## src/rtl/binary_to_bcd_seq.sv

```systemverilog
// Iterative shift-add-3 binary-to-BCD converter, one input bit per clock.
// Adds a start/busy/done handshake, a two's-complement mode, overflow saturation and a leading-zero blank mask.
module binary_to_bcd_seq #(
    parameter int WIDTH  = 36,
    parameter int DIGITS = 9
) (
    input  logic                  Clk,
    input  logic                  Reset,
    input  logic                  start,
    input  logic                  is_signed,
    input  logic [WIDTH-1:0]      data,
    output logic                  busy,
    output logic                  done,
    output logic [4*DIGITS-1:0]   bcd,
    output logic                  negative,
    output logic                  overflow,
    output logic [DIGITS-1:0]     blank
);

    localparam int BW = 4 * DIGITS;
    localparam int CW = $clog2(WIDTH + 1);

    localparam logic [1:0] IDLE   = 2'd0;
    localparam logic [1:0] SHIFT  = 2'd1;
    localparam logic [1:0] FINISH = 2'd2;

    localparam logic [DIGITS-1:0] BLANK_RST = {DIGITS{1'b1}} ^ DIGITS'(1);
    localparam logic [BW-1:0]     ALL_NINES = {DIGITS{4'h9}};

    logic [1:0]       state;
    logic [CW-1:0]    cnt;
    logic [BW-1:0]    work_bcd;
    logic [WIDTH-1:0] work_mag;
    logic             work_neg;
    logic             work_ovf;

    logic [BW-1:0]     adj_bcd;
    logic [WIDTH-1:0]  load_mag;
    logic              load_neg;
    logic [BW-1:0]     res_bcd;
    logic [DIGITS-1:0] res_blank;

    assign busy = (state != IDLE);

    // Negating the most negative value wraps to 2^(WIDTH-1), which is the correct unsigned magnitude.
    assign load_neg = is_signed & data[WIDTH-1];
    assign load_mag = load_neg ? (~data + WIDTH'(1)) : data;

    // NOTE: every variable written in always_comb gets a default first, so no path leaves it unassigned and no latch is inferred.
    always_comb begin
        adj_bcd = work_bcd;
        for (int k = 0; k < DIGITS; k++) begin
            if (work_bcd[4*k +: 4] >= 4'd5)
                adj_bcd[4*k +: 4] = work_bcd[4*k +: 4] + 4'd3;
        end
    end

    // Blank bit k marks digit k as a leading zero; digit 0 is always shown.
    always_comb begin
        logic all_zero;
        res_bcd   = work_ovf ? ALL_NINES : work_bcd;
        res_blank = '0;
        all_zero  = 1'b1;
        for (int k = DIGITS - 1; k >= 1; k--) begin
            all_zero     = all_zero & (res_bcd[4*k +: 4] == 4'd0);
            res_blank[k] = all_zero;
        end
    end

    // NOTE: sequential state uses non-blocking assignments so every register samples pre-edge values.
    always_ff @(posedge Clk) begin
        if (Reset) begin
            state    <= IDLE;
            cnt      <= '0;
            work_bcd <= '0;
            work_mag <= '0;
            work_neg <= 1'b0;
            work_ovf <= 1'b0;
            done     <= 1'b0;
            bcd      <= '0;
            negative <= 1'b0;
            overflow <= 1'b0;
            blank    <= BLANK_RST;
        end else begin
            done <= 1'b0;
            case (state)
                IDLE: begin
                    if (start) begin
                        work_mag <= load_mag;
                        work_neg <= load_neg;
                        work_bcd <= '0;
                        work_ovf <= 1'b0;
                        cnt      <= CW'(WIDTH);
                        state    <= SHIFT;
                    end
                end
                SHIFT: begin
                    // A carry out of the top digit means the value no longer fits in DIGITS digits.
                    {work_bcd, work_mag} <= {adj_bcd[BW-2:0], work_mag, 1'b0};
                    work_ovf             <= work_ovf | adj_bcd[BW-1];
                    cnt                  <= cnt - CW'(1);
                    if (cnt == CW'(1))
                        state <= FINISH;
                end
                FINISH: begin
                    bcd      <= res_bcd;
                    blank    <= res_blank;
                    negative <= work_neg;
                    overflow <= work_ovf;
                    done     <= 1'b1;
                    state    <= IDLE;
                end
                default: state <= IDLE;
            endcase
        end
    end

endmodule
```

## config.mk

```make
export PLATFORM = asap7
export DESIGN_NAME = binary_to_bcd_seq
export DESIGN_NICKNAME = d
export VERILOG_FILES = /design/src/rtl/binary_to_bcd_seq.sv
export SDC_FILE = /design/constraint.sdc
export NUM_CORES = 1
export LEC_CHECK = 0
export BUFFER_PORTS_ARGS = -buffer_cell BUFx4_ASAP7_75t_R
export CAP_MARGIN = 20
export CORE_ASPECT_RATIO = 1.25
export CORE_MARGIN = 1
export CORE_UTILIZATION = 30
export CORNER = TC
export CTS_CLUSTER_DIAMETER = 20
export DETAILED_ROUTE_END_ITERATION = 8
export HOLD_SLACK_MARGIN = 12.0
export PLACE_DENSITY = 0.62
export SYNTH_ARGS = -nofsm -noshare
export SYNTH_HDL_FRONTEND = slang
export SYNTH_SLANG_ARGS = --single-unit
```

## constraint.sdc

```tcl
# times in ps, capacitances in fF
create_clock -name Clk -period 310 [get_ports Clk]
set_input_delay 93 -clock Clk [delete_from_list [all_inputs] [get_ports Clk]]
set_output_delay 93 -clock Clk [all_outputs]
set_load 2 [all_outputs]
```

==> flow_summary.ini, run 1 <==
[timing]
setup_viol = 0
slew_headroom_pct = 48.8
clock_skew_ps = 6.53
period_minus_slack_ps = 298
hold_viol = 0
fin_crit_sh_pct = 96.3
rsz0062_at_grt = false
finalMaxSlewViolations = 0
tightest_slew_ps = 164
max_freq_mhz = 3350

[final_layout]
fin_area_sq_um = 131
stdcell_count = 1125
drive_above_1_share_pct = 39.5
synthToLayoutAreaGrowth_pct = 22.5
num-fill-cells = 1667
fin_nets = 998
multi_input_area_sq_um = 59.1
n_antenna_cell = 0
ff_latch_area_sq_um = 37.6

[die]
ios = 89
die_width_microns = 18.9
rows = 77
start_util_pct = 30.5
die_h_microns = 23.1
dieArea_sq_um = 435
coreArea_sq_um = 349

[grt]
grt_use_m3_pct = 13.9
grt-ovfl-total = 0
grt_pass1_wl_microns = 3830
use_m4_pct = 1.44
grt_start_max_net_pins = 44
use_m2_pct = 15.9
track_usage_pct = 6.74
first_global_vias = 7526
top_usage_layer = M2

[routing]
wirelength_microns = 2390
drt-initial-drc-count = 181
post-route-drc-count = 0
m4_length_microns = 163
first_pass_iters = 3
via_per_inst = 7.09
avgRoutedWirePerCell_microns = 2.13
wl_m3_microns = 1180
drt-m2-wl_microns = 1020
ant_nets = 0
vias = 7971

[yosys]
synthDistinctLibCells = 35
ys_seq_area_share_pct = 35.3
synth.most_common_cell = DFFHQNx1
netlist_area_sq_um = 107
synthFlopType = DFFHQNx1
synth.avg_cell_area_sq_um = 0.129
yosys-top-cells-count = DFFHQNx1, INVx1, BUFx2
yosys_warnings = 1
synthCells = 826
synth_nets = 866
synth_top_area_cell = DFFHQNx1
yosys-top-cells-area = DFFHQNx1, OAI22x1, BUFx2
ys_seq_elements = 129
synth_top_area_share_pct = 35.3
synthArstFlopShare_pct = 0

[place]
globalplace.congestion = 0.548
port_buffers = 87
placed_area_sq_um = 124
dp_cells = 1091
dp_hpwl_microns = 1740

[power_and_ir_drop]
combPwrFrac_pct = 17.0
power.density_nw_per_um2 = 10000
p_seq_share_pct = 41.2
clockPowerShare_pct = 41.8
p_leak_nw = 125
swShare_pct = 28.0
intPower_mw = 0.940
power_switching_mw = 0.365
ir_drop_mv = 3.64

[worst_setup_path]
crit_family = flip-flops
cp_slowest_stage_delay_ps = 58
critPathKind = reg2out
critPathMaxFanout = 2
cp.required_ps = 217
cp.buffers_inverters = 2
worstPathArrival_ps = 205
worstPathCellList = BUFx6f > NAND2x1 > BUFx4
crit_path_end_kind = primary output
setup.worst_path.start = state[1]$_SDFFE_PP0P_
r2r_start = state[1]$_SDFFE_PP0P_
startpoint_type = register
slowest_stage = DFFHQNx1

[clock_network]
cts_tree = built
h-tree-depth = 4
cts_made_buffers = 17
clock_latency_ps = 85
clkTransAtPathRegs_ps = 16
root_buffer = BUFx4
postCtsHoldBufs = 0
cts_buffer_depth = 2
clock_sinks = 129

[worst_hold_path]
hold_path_startpoint = bcd[21]$_SDFFE_PP0P_
hp-class = reg2reg

[run_status]
status = complete, no violations

[flow_run]
max_cap_viol_count = 0
-- state kept, by name (all words and copies together), names as in the netlist --
| register | count |
|---|---|
| work_bcd | 36 |
| cnt | 6 |
| blank | 8 |
| work_neg | 1 |
| work_mag | 36 |
| done | 1 |
| bcd | 36 |
| overflow | 1 |
| negative | 1 |
| work_ovf | 1 |
| state | 2 |
-- cells in the final DEF (no fill, tap or decap), types with 17 or more instances in the layout --
cell      netlist  routed
AOI211x1       23      23
XNOR2x2        20      20
OR3x1          36      36
OA21x2         34      34
INVx1          95      95
AND2x2         37      37
AO21x1         51      51
BUFx4           0      88
AO32x1         21      21
OAI21x1        20      20
NAND2x1        31      31
AND3x1         46      46
BUFx10          0      17
OA211x2        29      29
BUFx3           5      94
AOI21x1        24      24
OR4x1          29      29
DFFHQNx1      129     129
OAI22x1        40      40
-- layout make-up --
type,instances,share of cell area [%]
well taps,154,3.44
multi-input cells,524,45.3
inverters,95,3.18
tie cells,1,0.0335
clock buffers,20,3.16
flip-flops and latches,129,28.8
repair buffers,190,14.1
clock inverters,12,1.99
-- routing by layer --
| layer | vias up | part of all wire (%) |
|---|---|---|
| M4 | 34 | 6.8 |
| M3 | 361 | 49 |
| M6 | 0 | 0 |
| M1 | 3212 | - |
| M5 | 0 | 1.3 |
| M7 | - | 0 |
| M2 | 4364 | 43 |
-- power groups by stage --
stage | logic, mW | clock network (mW) | registers (mW)
5_1_grt | 0.233 | 0.568 | 0.538
3_3_place_gp | 0.220 | 0 | 0.554
4_1_cts | 0.223 | 0.552 | 0.538
2_1_floorplan | 0.159 | 0 | 0.552
6_report | 0.222 | 0.546 | 0.537
3_5_place_dp | 0.221 | 0 | 0.554
-- per-stage QoR --
step / worst slack [ps] / total power, mW / setup TNS [ps] / hold slack, ps / util (%)
after floorplan: 1.58 / 0.711 / 0 / 51.4 / -
after global placement: -29.1 / 0.774 / -323 / 52.8 / 35.4
after detailed placement: -31.3 / 0.775 / -347 / 52.6 / 35.4
after CTS: 9.14 / 1.31 / 0 / 53.1 / 37.4
after global routing: 3.02 / 1.34 / 0 / 53.9 / 37.4
final: 11.5 / 1.31 / 0 / 52.6 / 37.4
-- timing repair --
item | in CTS | in global routing
setup endpoints to repair | 1 | 0
setup buffers | 2 | 0
resized for setup | 3 | 0
-- path summary, 6_finish.rpt --
check | endpoint | slack, ps | cells past startpoint
setup / recovery | busy | 12 | 3
hold / removal | bcd[21]$_SDFFE_PP0P_ | 53 | 1
setup reg to reg | work_mag[12]$_SDFFE_PP0P_ | 14 | 6
hold reg to reg | bcd[21]$_SDFFE_PP0P_ | 53 | 1
-- cells by family after synthesis --
kind of cell	Yosys count	share of synthesized area [%]
XOR/XNOR	31	4.67
AO/OA/AOI/OAI	266	30.9
AND/OR/NAND/NOR	227	19.9
flip-flops	129	35.3
buffers and inverters	172	9.24
other	1	0.0410
Power figures use the tool's default switching activity.
==> inputs of run 2 (changes only) <==
--- a/config.mk
+++ b/config.mk
@@ -11,6 +11,7 @@
 export CORE_MARGIN = 1
 export CORE_UTILIZATION = 30
 export CORNER = TC
+export CTS_BUF_LIST = BUFx8_ASAP7_75t_R BUFx16f_ASAP7_75t_R
 export CTS_CLUSTER_DIAMETER = 20
 export DETAILED_ROUTE_END_ITERATION = 8
 export HOLD_SLACK_MARGIN = 12.0
==> run 2 against run 1 <==
Net effect:
- clock skew increased by 0.64 ps
- largest cell class unchanged
- largest power group unchanged
- highest routed layer unchanged
- utilization increased by 0.57 points
- via count increased by 0.34%
- maximum frequency increased by 0.64%
==> flow_summary.ini, run 2 (synthesis gave the netlist of run 1 again) <==
[run_status]
status = complete, no violations

[final_layout]
largestRegisters = bcd x36, work_bcd x36, work_mag x36
n_antenna_cell = 0
finish.utilization_pct = 38.0
fin_nets = 1001
drive_above_1_share_pct = 39.7
final_cell_mix = DFFHQNx1, BUFx3, INVx1, BUFx4, AO21x1
final_common_cell = DFFHQNx1
synthToLayoutAreaGrowth_pct = 24.3
num-fill-cells = 1657

[die]
dieArea_sq_um = 435
rows = 77
ios = 89
die_h_microns = 23.1
die_width_microns = 18.9
coreArea_sq_um = 349
start_util_pct = 30.5

[routing]
first_pass_iters = 4
ant_nets = 0
vias = 7998
avgRoutedWirePerCell_microns = 2.12
drt-initial-drc-count = 166
post-route-drc-count = 0
via_per_inst = 7.09
wirelength_microns = 2390

[clock_network]
clkTransAtPathRegs_ps = 13
root_buffer = BUFx8
h-tree-depth = 4
cts_made_buffers = 17
clock_sinks = 129
cts_tree = built
cts_buffer_depth = 2
clock_latency_ps = 79

[worst_setup_path]
critPathMaxFanout = 8
cp.required_ps = 217
worstPathCellList = BUFx6f > NAND2x1 > BUFx4
startpoint_type = register
slowest_stage = DFFHQNx1
worstPathArrival_ps = 204
setup.worst_path.start = state[0]$_SDFFE_PP0P_
crit_path_end_kind = primary output
r2r_setup_slack_ps = 16
r2r_start = state[0]$_SDFFE_PP0P_
cp_slowest_stage_delay_ps = 56
reg2reg_to = work_mag[12]$_SDFFE_PP0P_
critPathKind = reg2out
r2r_cells = 5

[power_and_ir_drop]
swShare_pct = 27.1
combPwrFrac_pct = 15.3
intPower_mw = 1.06
power_switching_mw = 0.395
p_seq_share_pct = 37.0
power.density_nw_per_um2 = 11000
clockPowerShare_pct = 47.7
p_leak_nw = 128
ir_drop_mv = 5.75

[timing]
finalSetupTns_ps = 0
fin_crit_sh_pct = 95.7
max_freq_mhz = 3370
setup_viol = 0
clock_skew_ps = 7.17
setup_slack_ps = 13.4
slew_headroom_pct = 48.0
finalMaxSlewViolations = 0
hold_viol = 0
rsz0062_at_grt = false
tightest_slew_ps = 166
period_minus_slack_ps = 297

[worst_hold_path]
hold_path_end = bcd[21]$_SDFFE_PP0P_
hp-class = reg2reg
hold_path_startpoint = bcd[21]$_SDFFE_PP0P_
hold_depth = 1

[place]
dp_hpwl_microns = 1740
port_buffers = 87
pre_cts_ws_ps = -31.3
globalplace.congestion = 0.548

[grt]
grt_start_max_net_pins = 44
first_global_vias = 7506
track_usage_pct = 6.73
grt_pass1_wl_microns = 3820
grt-ovfl-total = 0

[flow_run]
max_cap_viol_count = 0
run 2: cell types whose count changed in the layout (fill, tap and decap cells not counted), sizes merged:
cell and change:
INV +1, BUF +2
run 2: worst max-delay path: cells and delay by family (launching register included):
kind	cells	cell delay (ps)
buf+inv	2	54
flops	1	56
simple gates	1	14
run 2: metal layers:
metal | track usage [%] | up-vias | wire length, microns
M3 | 13.8 | 361 | 1170
M7 | 0 | - | 0
M4 | 1.55 | 33 | 160
M6 | 0 | 0 | 0
M2 | 15.9 | 4386 | 1030
M1 | - | 3218 | -
M5 | 1.38 | 0 | 31
run 2: area by class of cell:
type	instances	area (sq um)	share of cell area (%)
Multi-Input combinational cell	524	59.1	44.6
Inverter	95	4.16	3.14
Tap cell	154	4.49	3.39
Clock buffer	19	5.80	4.38
Sequential cell	129	37.6	28.4
Clock inverter	13	2.65	2.00
Tie cell	1	0.0437	0.0330
Timing Repair Buffer	193	18.7	14.1
run 2: worst max path at each step:
stage,endpoint,depth (start not counted)
floorplan,work_mag[27]$_SDFFE_PP0P_,5
global placement,work_mag[27]$_SDFFE_PP0P_,6
detailed placement,work_mag[19]$_SDFFE_PP0P_,6
CTS,busy,3
global route,work_mag[12]$_SDFFE_PP0P_,5
finish,busy,3
run 2: timing repair:
item | 4_1_cts | 5_1_grt
gates resized for setup | 3 | 0
setup buffers | 0 | 5
hold buffers | 0 | 0
gates cloned | 0 | 0
pin swaps | 0 | 0
setup endpoints to repair | 1 | 1
run 2: power groups by stage:
stage / clock [mW] / sequential (mW) / combinational (mW)
after global placement: 0 / 0.554 / 0.220
after CTS: 0.701 / 0.541 / 0.222
final: 0.696 / 0.540 / 0.224
after global routing: 0.720 / 0.541 / 0.234
after floorplan: 0 / 0.552 / 0.159
after detailed placement: 0 / 0.554 / 0.221
run 2: per-stage QoR:
stage	hold WS [ps]	total power, mW	instance area [sq um]	instances
final	52.6	1.46	133	1128
after floorplan	51.4	0.711	107	826
after CTS	53.1	1.46	132	1123
after global placement	52.8	0.774	124	1091
after detailed placement	52.6	0.775	124	1091
after global routing	54.0	1.49	133	1128
==> inputs of run 3 (changes only) <==
--- a/config.mk
+++ b/config.mk
@@ -7,6 +7,8 @@
 export LEC_CHECK = 0
 export BUFFER_PORTS_ARGS = -buffer_cell BUFx4_ASAP7_75t_R
 export CAP_MARGIN = 20
+export CELL_PAD_IN_SITES_DETAIL_PLACEMENT = 1
+export CELL_PAD_IN_SITES_GLOBAL_PLACEMENT = 1
 export CORE_ASPECT_RATIO = 1.25
 export CORE_MARGIN = 1
 export CORE_UTILIZATION = 30
@@ -15,7 +17,7 @@
 export CTS_CLUSTER_DIAMETER = 20
 export DETAILED_ROUTE_END_ITERATION = 8
 export HOLD_SLACK_MARGIN = 12.0
-export PLACE_DENSITY = 0.62
+export PLACE_DENSITY = 0.71
 export SYNTH_ARGS = -nofsm -noshare
 export SYNTH_HDL_FRONTEND = slang
 export SYNTH_SLANG_ARGS = --single-unit
==> run 3 against run 2 <==
Net effect:
- first-iteration DRC count fell by 21%
- routed wire length rose by 4.0%
- maximum frequency fell by 2.3%
- worst setup slack got worse by 7.0 ps
- sequential cell count did not move
- clock power fell by 3.7%
- sequential power barely moved
- die area did not move
- critical path depth did not move
- via count rose by 0.88%
- critical endpoint unchanged
- largest power group unchanged
==> flow_summary.ini, run 3 (synthesis gave the netlist of run 1 again) <==
[place]
globalplace.congestion = 0.532
dp_hpwl_microns = 1880
placed_area_sq_um = 124
port_buffers = 87

[grt]
grt-ovfl-total = 0
grt_start_max_net_pins = 36
grt_pass1_wl_microns = 3980
track_usage_pct = 7.02
first_global_vias = 7786

[clock_network]
clock_sinks = 129
clkTransAtPathRegs_ps = 12
clock_latency_ps = 78
root_buffer = BUFx8
cts_tree = built
h-tree-depth = 4
cts_made_buffers = 17
cts_buffer_depth = 2

[routing]
first_pass_iters = 4
via_per_inst = 7.11
drt-initial-drc-count = 131
vias = 8068
post-route-drc-count = 0
m4_length_microns = 157
avgRoutedWirePerCell_microns = 2.19
highest_layer = M5
wirelength_microns = 2480
ant_nets = 0
wl_m3_microns = 1280
drt-m2-wl_microns = 1010

[worst_setup_path]
slowest_stage = DFFHQNx2
setup.worst_path.start = state[1]$_SDFFE_PP0P_
critPathKind = reg2out
startpoint_type = register
worstPathCellList = BUFx6f > NAND2x1 > BUFx4
crit_path_end_kind = primary output
critPathMaxFanout = 8
cp.required_ps = 217
cp_slowest_stage_delay_ps = 64
r2r_start = state[1]$_SDFFE_PP0P_
worstPathArrival_ps = 211

[die]
ios = 89
rows = 77
dieArea_sq_um = 435
start_util_pct = 30.5
die_width_microns = 18.9
coreArea_sq_um = 349
die_h_microns = 23.1

[timing]
clock_skew_ps = 6.67
max_freq_mhz = 3290
rsz0062_at_grt = false
slew_headroom_pct = 64.3
hold_viol = 0
hold_ws_ps = 52.8
period_minus_slack_ps = 304
setup_viol = 0
finalMaxSlewViolations = 0
fin_crit_sh_pct = 97.9
finalSetupTns_ps = 0
tightest_slew_ps = 114

[final_layout]
final_cell_mix = DFFHQNx1, INVx1, BUFx3, BUFx4, AO21x1
synthToLayoutAreaGrowth_pct = 23.9
final_common_cell = DFFHQNx1
drive_above_1_share_pct = 40.0
fin_area_sq_um = 132
n_antenna_cell = 0
fin_nets = 1008
finish.utilization_pct = 37.8
largestRegisters = bcd x36, work_bcd x36, work_mag x36

[run_status]
status = complete, no violations

[worst_hold_path]
hold_path_startpoint = bcd[1]$_SDFFE_PP0P_
hp-class = reg2reg

[power_and_ir_drop]
p_leak_nw = 130
power.density_nw_per_um2 = 10900
p_total_mw = 1.44
ir_drop_mv = 5.09

[flow_run]
max_cap_viol_count = 0
[run 3: cell types whose count changed in the layout (fill, tap and decap cells not counted), moves of 2 or more]
cell          before  now
BUFx6f             9   15
CKINVDCx5p33       3    0
CKINVDCx6p67       3    0
INVx1             95   98
INVx2              1    4
INVx6              2    0
[run 3: final cells by class]
cell class	instances	area, sq um
clock buffer	21	6.30
clock inverter	11	0.685
fill	2040	217
inverter	95	4.16
multi-input combinational	524	59.1
sequential	129	37.6
tap	154	4.49
tie	1	0.0437
timing repair buffer	200	19.6
[run 3: timing repair]
action	4_1_cts	5_1_grt
hold buffers	0	0
gates resized for setup	2	4
setup buffers	1	4
setup endpoints to repair	1	1
[run 3: layer usage]
layer  GRT usage [%]  vias up
M4              1.87       24
M7                 0        -
M3              14.9      309
M6                 0        0
M1                 -     3232
M5              1.48        0
M2              15.7     4503
[run 3: path summary, 6_finish.rpt]
kind / slack, ps / end / cells after the start
worst min-delay path: 53 / bcd[1]$_SDFFE_PP0P_ / 1
worst min register to register: 53 / bcd[1]$_SDFFE_PP0P_ / 1
worst max register to register: 23 / work_mag[12]$_SDFFE_PP0P_ / 8
worst max-delay path: 6 / busy / 3
[run 3: through the flow]
step,std cells,worst slack (ps)
finish,1135,6.40
global route,1135,0.623
CTS,1131,0.0918
detailed placement,1098,-31.6
global placement,1098,-29.5
floorplan,826,1.58
[run 3: critical path: cells and delay by family (launching register included)]
| family | cells | cell delay, ps |
|---|---|---|
| DFF | 1 | 64 |
| and+or+nand+nor | 1 | 15 |
| buffers and inverters | 2 | 53 |
[run 3: power by group]
group / switching [mW] / internal [mW] / leakage, nW
logic: 0.108 / 0.117 / 90.9
clock network: 0.232 / 0.438 / 10.6
registers: 0.0151 / 0.526 / 28.5
total: 0.355 / 1.08 / 130
